--- config.mk ---
export PLATFORM = asap7
export DESIGN_NAME = led_arbiter
export DESIGN_NICKNAME = d
export VERILOG_FILES = /design/src/rtl/led_arbiter.sv
export SDC_FILE = /design/constraint.sdc
export NUM_CORES = 1
export LEC_CHECK = 0
export ABC_CLOCK_PERIOD_IN_PS = 800
export BUFFER_PORTS_ARGS = -buffer_cell BUFx2_ASAP7_75t_R
export CAP_MARGIN = 20
export CORE_MARGIN = 1
export CORE_UTILIZATION = 55
export CORNER = TC
export DETAILED_ROUTE_END_ITERATION = 10
export HOLD_SLACK_MARGIN = 10.0
export PLACE_DENSITY_LB_ADDON = 0.12
export SYNTH_ARGS = -nofsm -noshare
export SYNTH_HDL_FRONTEND = slang
export SYNTH_SLANG_ARGS = --single-unit
--- constraint.sdc ---
# times in ps, capacitances in fF
create_clock -name clk -period 800 [get_ports clk]
set_input_delay 160 -clock clk [delete_from_list [all_inputs] [get_ports clk]]
set_output_delay 160 -clock clk [all_outputs]
set_load 5 [all_outputs]
--- src/rtl/led_arbiter.sv ---
// Round-robin owner of the user LED banks: snapshots the winning source's
// pattern, holds it for HOLD_CYCLES, optional blink, heartbeat when idle.
module led_arbiter #(
  parameter int NUM_REQ     = 4,
  parameter int HOLD_CYCLES = 50_000_000,
  parameter int BLINK_HALF  = 12_500_000,
  parameter int HB_HALF     = 25_000_000
) (
  input  logic                  clk,
  input  logic                  rst,
  input  logic [NUM_REQ-1:0]    req,
  input  logic [NUM_REQ*10-1:0] req_ledr,
  input  logic [NUM_REQ*10-1:0] req_ledg,
  input  logic [NUM_REQ-1:0]    req_blink,
  output logic [NUM_REQ-1:0]    grant,
  output logic                  busy,
  output logic [9:0]            LEDR,
  output logic [9:0]            LEDG
);

  localparam int unsigned NR  = NUM_REQ;
  localparam int          PW  = $clog2(NUM_REQ);
  localparam int          HW  = (HOLD_CYCLES > 1) ? $clog2(HOLD_CYCLES) : 1;
  localparam int          BW  = (BLINK_HALF > 1) ? $clog2(BLINK_HALF) : 1;
  localparam int          HBW = (HB_HALF > 1) ? $clog2(HB_HALF) : 1;

  localparam logic [0:0] ST_IDLE = 1'b0;
  localparam logic [0:0] ST_SHOW = 1'b1;

  logic [0:0]         r_state,       w_nxt_state;
  logic [PW-1:0]      r_ptr,         w_nxt_ptr;
  logic [HW-1:0]      r_hold_cnt,    w_nxt_hold_cnt;
  logic [BW-1:0]      r_blink_cnt,   w_nxt_blink_cnt;
  logic               r_blink_phase, w_nxt_blink_phase;
  logic [HBW-1:0]     r_hb_cnt,      w_nxt_hb_cnt;
  logic               r_hb_phase,    w_nxt_hb_phase;
  logic [9:0]         r_pat_r,       w_nxt_pat_r;
  logic [9:0]         r_pat_g,       w_nxt_pat_g;
  logic               r_pat_blink,   w_nxt_pat_blink;
  logic [NUM_REQ-1:0] r_grant,       w_nxt_grant;
  logic               r_busy;
  logic [9:0]         r_ledr,        w_nxt_ledr;
  logic [9:0]         r_ledg,        w_nxt_ledg;

  logic               w_found;
  logic [PW-1:0]      w_win;
  logic               w_decide;

  function automatic logic [PW-1:0] f_wrap(input int unsigned v);
    return PW'(v % NR);
  endfunction

  // Search starts just above the last owner, so the owner itself is checked last.
  always_comb begin
    w_found = 1'b0;
    w_win   = '0;
    for (int unsigned k = 1; k <= NR; k++) begin
      if (!w_found && req[f_wrap(32'(r_ptr) + k)]) begin
        w_found = 1'b1;
        w_win   = f_wrap(32'(r_ptr) + k);
      end
    end
  end

  assign w_decide = (r_state == ST_IDLE) ? (req != '0)
                                         : (r_hold_cnt == HW'(HOLD_CYCLES - 1));

  always_comb begin
    w_nxt_state       = r_state;
    w_nxt_ptr         = r_ptr;
    w_nxt_hold_cnt    = r_hold_cnt;
    w_nxt_blink_cnt   = r_blink_cnt;
    w_nxt_blink_phase = r_blink_phase;
    w_nxt_hb_cnt      = r_hb_cnt;
    w_nxt_hb_phase    = r_hb_phase;
    w_nxt_pat_r       = r_pat_r;
    w_nxt_pat_g       = r_pat_g;
    w_nxt_pat_blink   = r_pat_blink;
    w_nxt_grant       = '0;
    if (w_decide && w_found) begin
      w_nxt_state        = ST_SHOW;
      w_nxt_ptr          = w_win;
      w_nxt_hold_cnt     = '0;
      w_nxt_blink_cnt    = '0;
      w_nxt_blink_phase  = 1'b1;
      w_nxt_pat_r        = req_ledr[32'(w_win)*10 +: 10];
      w_nxt_pat_g        = req_ledg[32'(w_win)*10 +: 10];
      w_nxt_pat_blink    = req_blink[w_win];
      w_nxt_grant[w_win] = 1'b1;
    end else if (r_state == ST_SHOW && w_decide) begin
      w_nxt_state    = ST_IDLE;
      w_nxt_hb_cnt   = '0;
      w_nxt_hb_phase = 1'b0;
    end else if (r_state == ST_SHOW) begin
      w_nxt_hold_cnt = r_hold_cnt + HW'(1);
      if (r_blink_cnt == BW'(BLINK_HALF - 1)) begin
        w_nxt_blink_cnt   = '0;
        w_nxt_blink_phase = ~r_blink_phase;
      end else begin
        w_nxt_blink_cnt = r_blink_cnt + BW'(1);
      end
    end else begin
      if (r_hb_cnt == HBW'(HB_HALF - 1)) begin
        w_nxt_hb_cnt   = '0;
        w_nxt_hb_phase = ~r_hb_phase;
      end else begin
        w_nxt_hb_cnt = r_hb_cnt + HBW'(1);
      end
    end
  end

  // LED registers are fed from next-state values so a grant shows its pattern in the same cycle as the pulse.
  always_comb begin
    w_nxt_ledr = '0;
    w_nxt_ledg = {9'b0, w_nxt_hb_phase};
    if (w_nxt_state == ST_SHOW) begin
      w_nxt_ledg = '0;
      if (!w_nxt_pat_blink || w_nxt_blink_phase) begin
        w_nxt_ledr = w_nxt_pat_r;
        w_nxt_ledg = w_nxt_pat_g;
      end
    end
  end

  always_ff @(posedge clk or posedge rst) begin
    if (rst) begin
      r_state       <= ST_IDLE;
      r_ptr         <= PW'(NUM_REQ - 1);
      r_hold_cnt    <= '0;
      r_blink_cnt   <= '0;
      r_blink_phase <= 1'b0;
      r_hb_cnt      <= '0;
      r_hb_phase    <= 1'b0;
      r_pat_r       <= '0;
      r_pat_g       <= '0;
      r_pat_blink   <= 1'b0;
      r_grant       <= '0;
      r_busy        <= 1'b0;
      r_ledr        <= '0;
      r_ledg        <= '0;
    end else begin
      r_state       <= w_nxt_state;
      r_ptr         <= w_nxt_ptr;
      r_hold_cnt    <= w_nxt_hold_cnt;
      r_blink_cnt   <= w_nxt_blink_cnt;
      r_blink_phase <= w_nxt_blink_phase;
      r_hb_cnt      <= w_nxt_hb_cnt;
      r_hb_phase    <= w_nxt_hb_phase;
      r_pat_r       <= w_nxt_pat_r;
      r_pat_g       <= w_nxt_pat_g;
      r_pat_blink   <= w_nxt_pat_blink;
      r_grant       <= w_nxt_grant;
      r_busy        <= (w_nxt_state == ST_SHOW);
      r_ledr        <= w_nxt_ledr;
      r_ledg        <= w_nxt_ledg;
    end
  end

  assign grant = r_grant;
  assign busy  = r_busy;
  assign LEDR  = r_ledr;
  assign LEDG  = r_ledg;

endmodule

==> results of run 1 <==
## state kept, by name (all words and copies together) (netlist names), 2 cells and up
name	count
r_hb_cnt	25
r_ptr	2
grant	4
r_pat_r	10
r_blink_cnt	24
r_hold_cnt	26
LEDR	10
r_pat_g	10
LEDG	10
## metrics by stage
step,instance area (um2),setup WS (ps)
after CTS,124.0,300.2
after floorplan,111.3,162.4
after global routing,124.4,277.1
after detailed placement,119.1,262.7
final,124.4,285.9
after global placement,119.1,273.1
## worst max-delay path: stages, from the launching register on
cell         delay, ps
DFFASRHQNx1         79
OR3x1               46
NOR3x1              21
AND4x2              68
OA21x2              98
INVx6               61
AND3x2              58
OA211x2             55
## layout by cell type (no fill, tap or decap), types with 8 or more instances in the layout
master,netlist,layout
BUFx2,30,116
OR5x1,12,12
AND2x2,34,34
OAI21x1,28,28
DFFASRHQNx1,125,125
AO31x2,11,11
XNOR2x2,8,8
NOR2x1,28,28
OA211x2,58,58
AO222x2,20,20
AO21x1,43,43
OR3x1,38,38
NAND2x1,41,41
INVx1,78,77
BUFx10,0,18
XOR2x2,8,8
AND3x1,41,41
TIEHIx1,1,125
OR4x1,22,22
OA21x2,27,27
OR2x2,12,12
## cells in the mapped netlist
cell         count  area share, %
XOR2x2           8            1.2
OR2x2           12           0.99
OAI22x1          1           0.14
AOI21x1          5           0.55
AO22x1           4           0.50
AND4x2           1           0.11
BUFx4f           1           0.11
NAND2x1         41            3.4
AO211x2          2           0.44
OA31x2           3           0.62
AND5x1           3           0.33
AO222x2         20            3.3
BUFx2           30            2.1
INVx6            1           0.11
OAI21x1         28            3.1
AO21x1          43            3.6
OR3x1           38            3.1
AND3x1          41            3.4
DFFASRHQNx1    125             45
TIEHIx1          1          0.041
INVx1           78            3.2
OR5x1           12            1.3
AOI221x1         1           0.19
AOI211x1         1           0.17
OA211x2         58            6.4
BUFx12f          1           0.25
AO221x1          1           0.14
OA21x2          27            2.6
AO31x2          11            2.4
BUFx6f           4           0.55
BUFx3            6           0.50
OR4x1           22            2.1
AND2x2          34            2.8
AND4x1           7           0.67
NOR3x1           6           0.91
XNOR2x2          8            1.2
OR4x2            1           0.11
NAND3x1          1           0.15
NOR2x1          28            2.3
AND3x2           1          0.096
## power groups by stage
stage	sequential [mW]	clock, mW	combinational [mW]
after floorplan	0.139	0	0.0242
after global placement	0.138	0	0.0338
after detailed placement	0.138	0	0.0341
after CTS	0.135	0.189	0.0342
after global routing	0.135	0.195	0.0372
final	0.135	0.187	0.0352
## how the worst min path moves through the flow
stage               cells past startpoint             to          start  slack (ps)
finish                                  1  r_hold_cnt[5]  r_hold_cnt[5]          57
global route                            1  r_hold_cnt[5]  r_hold_cnt[5]          59
CTS                                     1  r_hold_cnt[5]  r_hold_cnt[5]          58
detailed placement                      1  r_hold_cnt[5]  r_hold_cnt[5]          58
global placement                        1  r_hold_cnt[5]  r_hold_cnt[5]          57
floorplan                               1  r_hold_cnt[5]  r_hold_cnt[5]          55
## cell type report
cell class              instances  area (um2)
clock inverters                 5      0.3791
well taps                     102       2.974
clock buffers                  24       4.447
tie cells                     125       5.468
repair buffers                117       8.981
fillers                      1003       65.95
inverters                      79       3.558
multi-input cells             469       51.22
flip-flops and latches        125       47.39
## routing by layer
layer	share of wire, %	vias to the layer above	global-route usage [%]
M1	-	2888	-
M2	36	4352	24.65
M3	49	501	21.42
M4	9.9	106	3.786
M5	4.3	0	3.801
M6	0	0	0
M7	0	-	0
## cell families after synthesis
kind of cell | share of synthesized area (%)
other | 0.04132
XOR/XNOR | 2.424
flip-flops | 44.77
AND/OR/NAND/NOR | 21.86
buffers and inverters | 6.804
AO/OA/AOI/OAI | 24.10
==> run_results.csv, run 1 <==
group,metric,value,unit
layout,final_util,65.36,%
clocking,cts_hold_buf,0,
timing,fin_tns_setup,0,ps
floorplanning,dieArea,251.9,um2
logic_synthesis,ys_seq_area_share,44.77,%
placed_design,placed_cells,1016,
timing,rsz0062_at_grt,"false",
clocking,root_buffer,"BUFx4",
critical_path,crit_path_end_kind,"flip-flop",
min_path,hold_path_class,"flip-flop to flip-flop",
logic_synthesis,ys_ff_latch,125,
global_route,grt_pass1_wl,3.527,mm
detailed_routing,wire_per_inst,2.084,um
layout,syn_to_final_growth,17.53,%
power,p_sw,0.09136,mW
timing,hold_ws,57.00,ps
power,comb_power_share,9.9,%
timing,relSlewSlack,40.43,%
floorplanning,fp.dieW,15.87,um
floorplanning,design.core.area,190.4,um2
run_status,status,"finished clean",
clocking,ctsHtreeMaxLevel,4,
detailed_routing,routed_via_density,7.502,
detailed_routing,wl_m4,215,um
critical_path,crit_path_start,"r_hold_cnt[0]",
critical_path,path_max_fanout,37,
power,peakVddDrop,1.442,mV
power,seqPwrFrac,37.8,%
placed_design,place_congestion,0.5939,
timing,post-route-period-util,64.27,%
global_route,gr-total-overflow,0,
timing,skew,6.415,ps
power,p_int,0.2654,mW
critical_path,regToRegSetupSlack,286,ps
floorplanning,start_util,55.61,%
global_route,grt_pass1_vias,7405,
power,power.density,2868,nW/um2
floorplanning,core.rowCount,51,
global_route,grt_use_total,10.87,%
layout,layout.cells.non_filler,1046,
detailed_routing,drt-total-wl,2.180,mm
timing,tightest_slew,190.6,ps
detailed_routing,drtIter0Drc,187,
placed_design,dp_hpwl,1.563,mm
critical_path,worstReg2RegStart,"r_hold_cnt[0]",
clocking,cts.sink_count,125,
timing,max_clock_freq,1.945,GHz
clocking,cts_tree,"built",
critical_path,required,874,ps
logic_synthesis,yosys_warnings,1,
clocking,cts_buffers,17,
power,finalPower,0.3569,mW
detailed_routing,wl_m2,793,um
detailed_routing,drc,0,
logic_synthesis,yosys.cell_types.count,40,
flow_run,drv_cap,0,
critical_path,crit_path_end,"LEDR[6]",
logic_synthesis,syn_area,105.9,um2
clocking,clock_latency,84,ps
global_route,grt_max_degree,82,
floorplanning,die_h,15.87,um
critical_path,path_class,"flip-flop to flip-flop",
critical_path,start_kind,"flip-flop",
logic_synthesis,netlist_instances,716,
logic_synthesis,synth_area_per_cell,0.1478,um2
power,power.share.clock,52.4,%
timing,finalHoldViolCount,0,
layout,diodes,0,
detailed_routing,antenna_left,0,
power,total_leakage_power,99.58,nW
power,swShare,25.60,%
clocking,postCtsSetupRepairBufs,0,
detailed_routing,wl_m3,1.078,mm
detailed_routing,vias,7847,
timing,setup_violations,0,
detailed_routing,dr.pass1.iters,4,
floorplanning,io_pins,115,
layout,drive_gt1_share,35.38,%
critical_path,worstPathArrival,588,ps
clocking,cts_resized,0,
placed_design,portBuffers,114,
timing,fin_crit,514.1,ps
clocking,cts_max_path_buffers,2,
critical_path,reg2reg_to,"LEDR[6]",
layout,fin_nets,1024,
clocking,cts.clk_slew.worst_paths,14,ps
critical_path,reg2reg_depth,7,
timing,maxSlewViolCount,0,
Note: power is estimated with default switching activity, not from simulation.
==> inputs of run 2 (changes only) <==
Settings changed: ABC_AREA set to 1, ABC_CLOCK_PERIOD_IN_PS 800 to 535.
Clock period 800 ps to 535 ps, I/O delays scaled along.
==> run 2 against run 1 <==
Count of clock-buffer cells in the layout shrank 1. Clock power increased by 53%. Sequential power is 56% higher. Combinational power up 81%. Largest cell class unchanged. Critical endpoint is now LEDR[5].
==> run_results.csv, run 2 <==
group,metric,value,unit
timing,skew,5.535,ps
critical_path,path_max_fanout,28,
power,p_sw,0.1587,mW
layout,mostFrequentLayoutCell,"NAND2x1",
flow_run,drv_cap,0,
clocking,cts_max_path_buffers,2,
clocking,cts_hold_buf,0,
timing,fin_tns_setup,0,ps
logic_synthesis,async_flop_share,100.0,%
global_route,grt_max_degree,61,
detailed_routing,routed_via_density,6.682,
clocking,ctsHtreeMaxLevel,4,
placed_design,place_congestion,0.5932,
critical_path,worstPathArrival,504,ps
critical_path,start_kind,"flip-flop",
logic_synthesis,ys_ff_latch,125,
clocking,cts_resized,0,
logic_synthesis,synth_top_area_cell,"DFFASRHQNx1",
placed_design,portBuffers,114,
logic_synthesis,yosys_warnings,1,
logic_synthesis,ys_top_cells_by_area,"DFFASRHQNx1 (38%), NAND2x1 (12%), AOI21x1 (7.8%), NOR2x1 (6.4%), OAI21x1 (5.4%)",
floorplanning,start_util,55.68,%
detailed_routing,dr.pass1.iters,3,
clocking,postCtsSetupRepairBufs,0,
critical_path,required,592,ps
critical_path,crit_path_start,"r_hold_cnt[0]",
power,power.density,3892,nW/um2
timing,max_clock_freq,2.240,GHz
floorplanning,core.rowCount,55,
run_status,status,"finished clean",
clocking,cts_buffers,17,
power,power.share.clock,51.2,%
logic_synthesis,yosysMostFrequentCell,"NAND2x1",
detailed_routing,wl_m3,1.175,mm
layout,largest_register,"r_hold_cnt",
power,comb_power_share,11.4,%
min_path,hold_path_class,"primary input to async pin",
clocking,cts.sink_count,125,
critical_path,crit_path_end,"LEDR[5]",
detailed_routing,drc,0,
clocking,cts.clk_slew.worst_paths,15,ps
critical_path,crit_path_end_kind,"flip-flop",
global_route,grt_pass1_wl,3.925,mm
floorplanning,design.core.area,221.3,um2
detailed_routing,drt-total-wl,2.368,mm
detailed_routing,wl_m2,837,um
power,seqPwrFrac,37.4,%
clocking,clock_latency,83,ps
critical_path,reg2reg_to,"LEDR[5]",
power,p_int,0.4014,mW
timing,tightest_slew,228.6,ps
global_route,grt_pass1_vias,8390,
critical_path,path_class,"flip-flop to flip-flop",
floorplanning,die_h,16.97,um
critical_path,reg2reg_depth,10,
layout,largest_registers,"r_hold_cnt (26), r_hb_cnt (25), r_blink_cnt (24)",
power,swShare,28.32,%
timing,post-route-period-util,83.44,%
clocking,root_buffer,"BUFx4",
power,total_leakage_power,118.7,nW
critical_path,worstReg2RegStart,"r_hold_cnt[0]",
logic_synthesis,synth_area_per_cell,0.1280,um2
global_route,grt_use_total,10.41,%
power,peakVddDrop,1.997,mV
timing,finalHoldViolCount,0,
logic_synthesis,synth_top_area_share,38.45,%
floorplanning,dieArea,287.9,um2
logic_synthesis,ys_seq_area_share,38.45,%
detailed_routing,vias,8840,
layout,drive_gt1_share,20.45,%
global_route,gr-total-overflow,0,
logic_synthesis,syn_area,123.2,um2
logic_synthesis,yosys-top-cells-count,"NAND2x1 (162), INVx1 (126), DFFASRHQNx1 (125)",
layout,final_cell_mix,"NAND2x1 (162), DFFASRHQNx1 (125), TIEHIx1 (125), INVx1 (125), BUFx2 (116)",
placed_design,dp_hpwl,1.820,mm
detailed_routing,wl_m4,284,um
logic_synthesis,ys.flop_type,"DFFASRHQNx1",
layout,syn_to_final_growth,16.80,%
floorplanning,io_pins,115,
timing,fin_crit,446.4,ps
timing,relSlewSlack,28.55,%
clocking,cts_tree,"built",
layout,final_util,65.03,%
logic_synthesis,netlist_instances,963,
detailed_routing,drtIter0Drc,203,
timing,rsz0062_at_grt,"false",
critical_path,regToRegSetupSlack,89,ps
layout,largest_reg_flops,26,
timing,maxSlewViolCount,0,
timing,setup_violations,0,
logic_synthesis,yosys.cell_types.count,34,
layout,fin_nets,1291,
floorplanning,fp.dieW,16.97,um
detailed_routing,wire_per_inst,1.790,um
layout,diodes,0,
detailed_routing,antenna_left,0,
## run 2: cell count changes in the layout (fill, tap and decap cells not counted), sizes merged, moves of 10 or more
cell and delta:
AND4 +11, AO31 -10, AOI21 +77, OA211 -55, NAND2 +122, NOR2 +67, AO222 -20, OAI21 +29
INV +54, BUF +15, OR4 -18, AND3 +26, OR3 -16
## run 2: per-stage QoR
stage	hold slack [ps]	instances	total power [mW]	cell area (um2)	worst slack [ps]
5_1_grt	53.88	1323	0.5749	143.9	69.29
3_5_place_dp	58.59	1292	0.2781	138.9	88.09
6_report	51.94	1323	0.5602	143.9	88.62
3_3_place_gp	58.41	1292	0.2778	138.9	89.50
2_1_floorplan	56.01	1087	0.2615	128.7	140.4
4_1_cts	58.13	1323	0.5627	143.9	89.16
## run 2: kinds of logic (layout without fill, tap and decap cells)
group                     Yosys count  in the layout  share of synthesized area, %
and+or+nand+nor                   437            437                         32.76
buffers and inverters             168            294                         7.336
DFF                               125            125                         38.45
xor gates and xnor gates           10             10                         1.301
other                               1            125                       0.03549
AOI/OAI and AO/OA                 222            222                         20.11
## run 2: how the worst min path moves through the flow
| stage | to | slack [ps] | cells after the start |
|---|---|---|---|
| 2_1_floorplan | r_hold_cnt[23] | 56 | 1 |
| 3_3_place_gp | r_hold_cnt[23] | 58 | 1 |
| 3_5_place_dp | r_hold_cnt[23] | 59 | 1 |
| 4_1_cts | r_pat_blink | 58 | 4 |
| 5_1_grt | r_blink_cnt[22] | 54 | 2 |
| 6_report | r_blink_cnt[22] | 52 | 2 |
## run 2: worst max-delay path, stage by stage, from the launching register on
cell and delay [ps]:
DFFASRHQNx1 75, NOR2x1 29, AND4x1 47, NAND2x1 18, OAI21x1 40, BUFx6f 41
INVx1 22, AOI21x1 16, NOR2x1 22, AO31x2 62, AOI21x1 31
## run 2: layout make-up
class | count | area, um2
clock buffer | 23 | 4.330
clock inverter | 8 | 0.6561
fill | 1281 | 77.39
inverter | 130 | 5.803
multi-input combinational | 669 | 66.76
sequential | 125 | 47.39
tap | 110 | 3.208
tie | 125 | 5.468
timing repair buffer | 133 | 10.32
## run 2: layer usage
metal	vias to the layer above	track usage [%]	part of all wire (%)
M1	3494	-	-
M2	4797	23.60	35
M3	486	20.80	50
M4	63	3.864	12
M5	0	2.920	3.0
M6	0	0	0
M7	-	0	0
## run 2: power by group through the flow
stage,Sequential [mW],Combinational [mW],Clock [mW]
finish,0.210,0.0636,0.287
global route,0.209,0.0677,0.298
CTS,0.210,0.0637,0.289
detailed placement,0.214,0.0637,0
global placement,0.214,0.0634,0
floorplan,0.215,0.0466,0
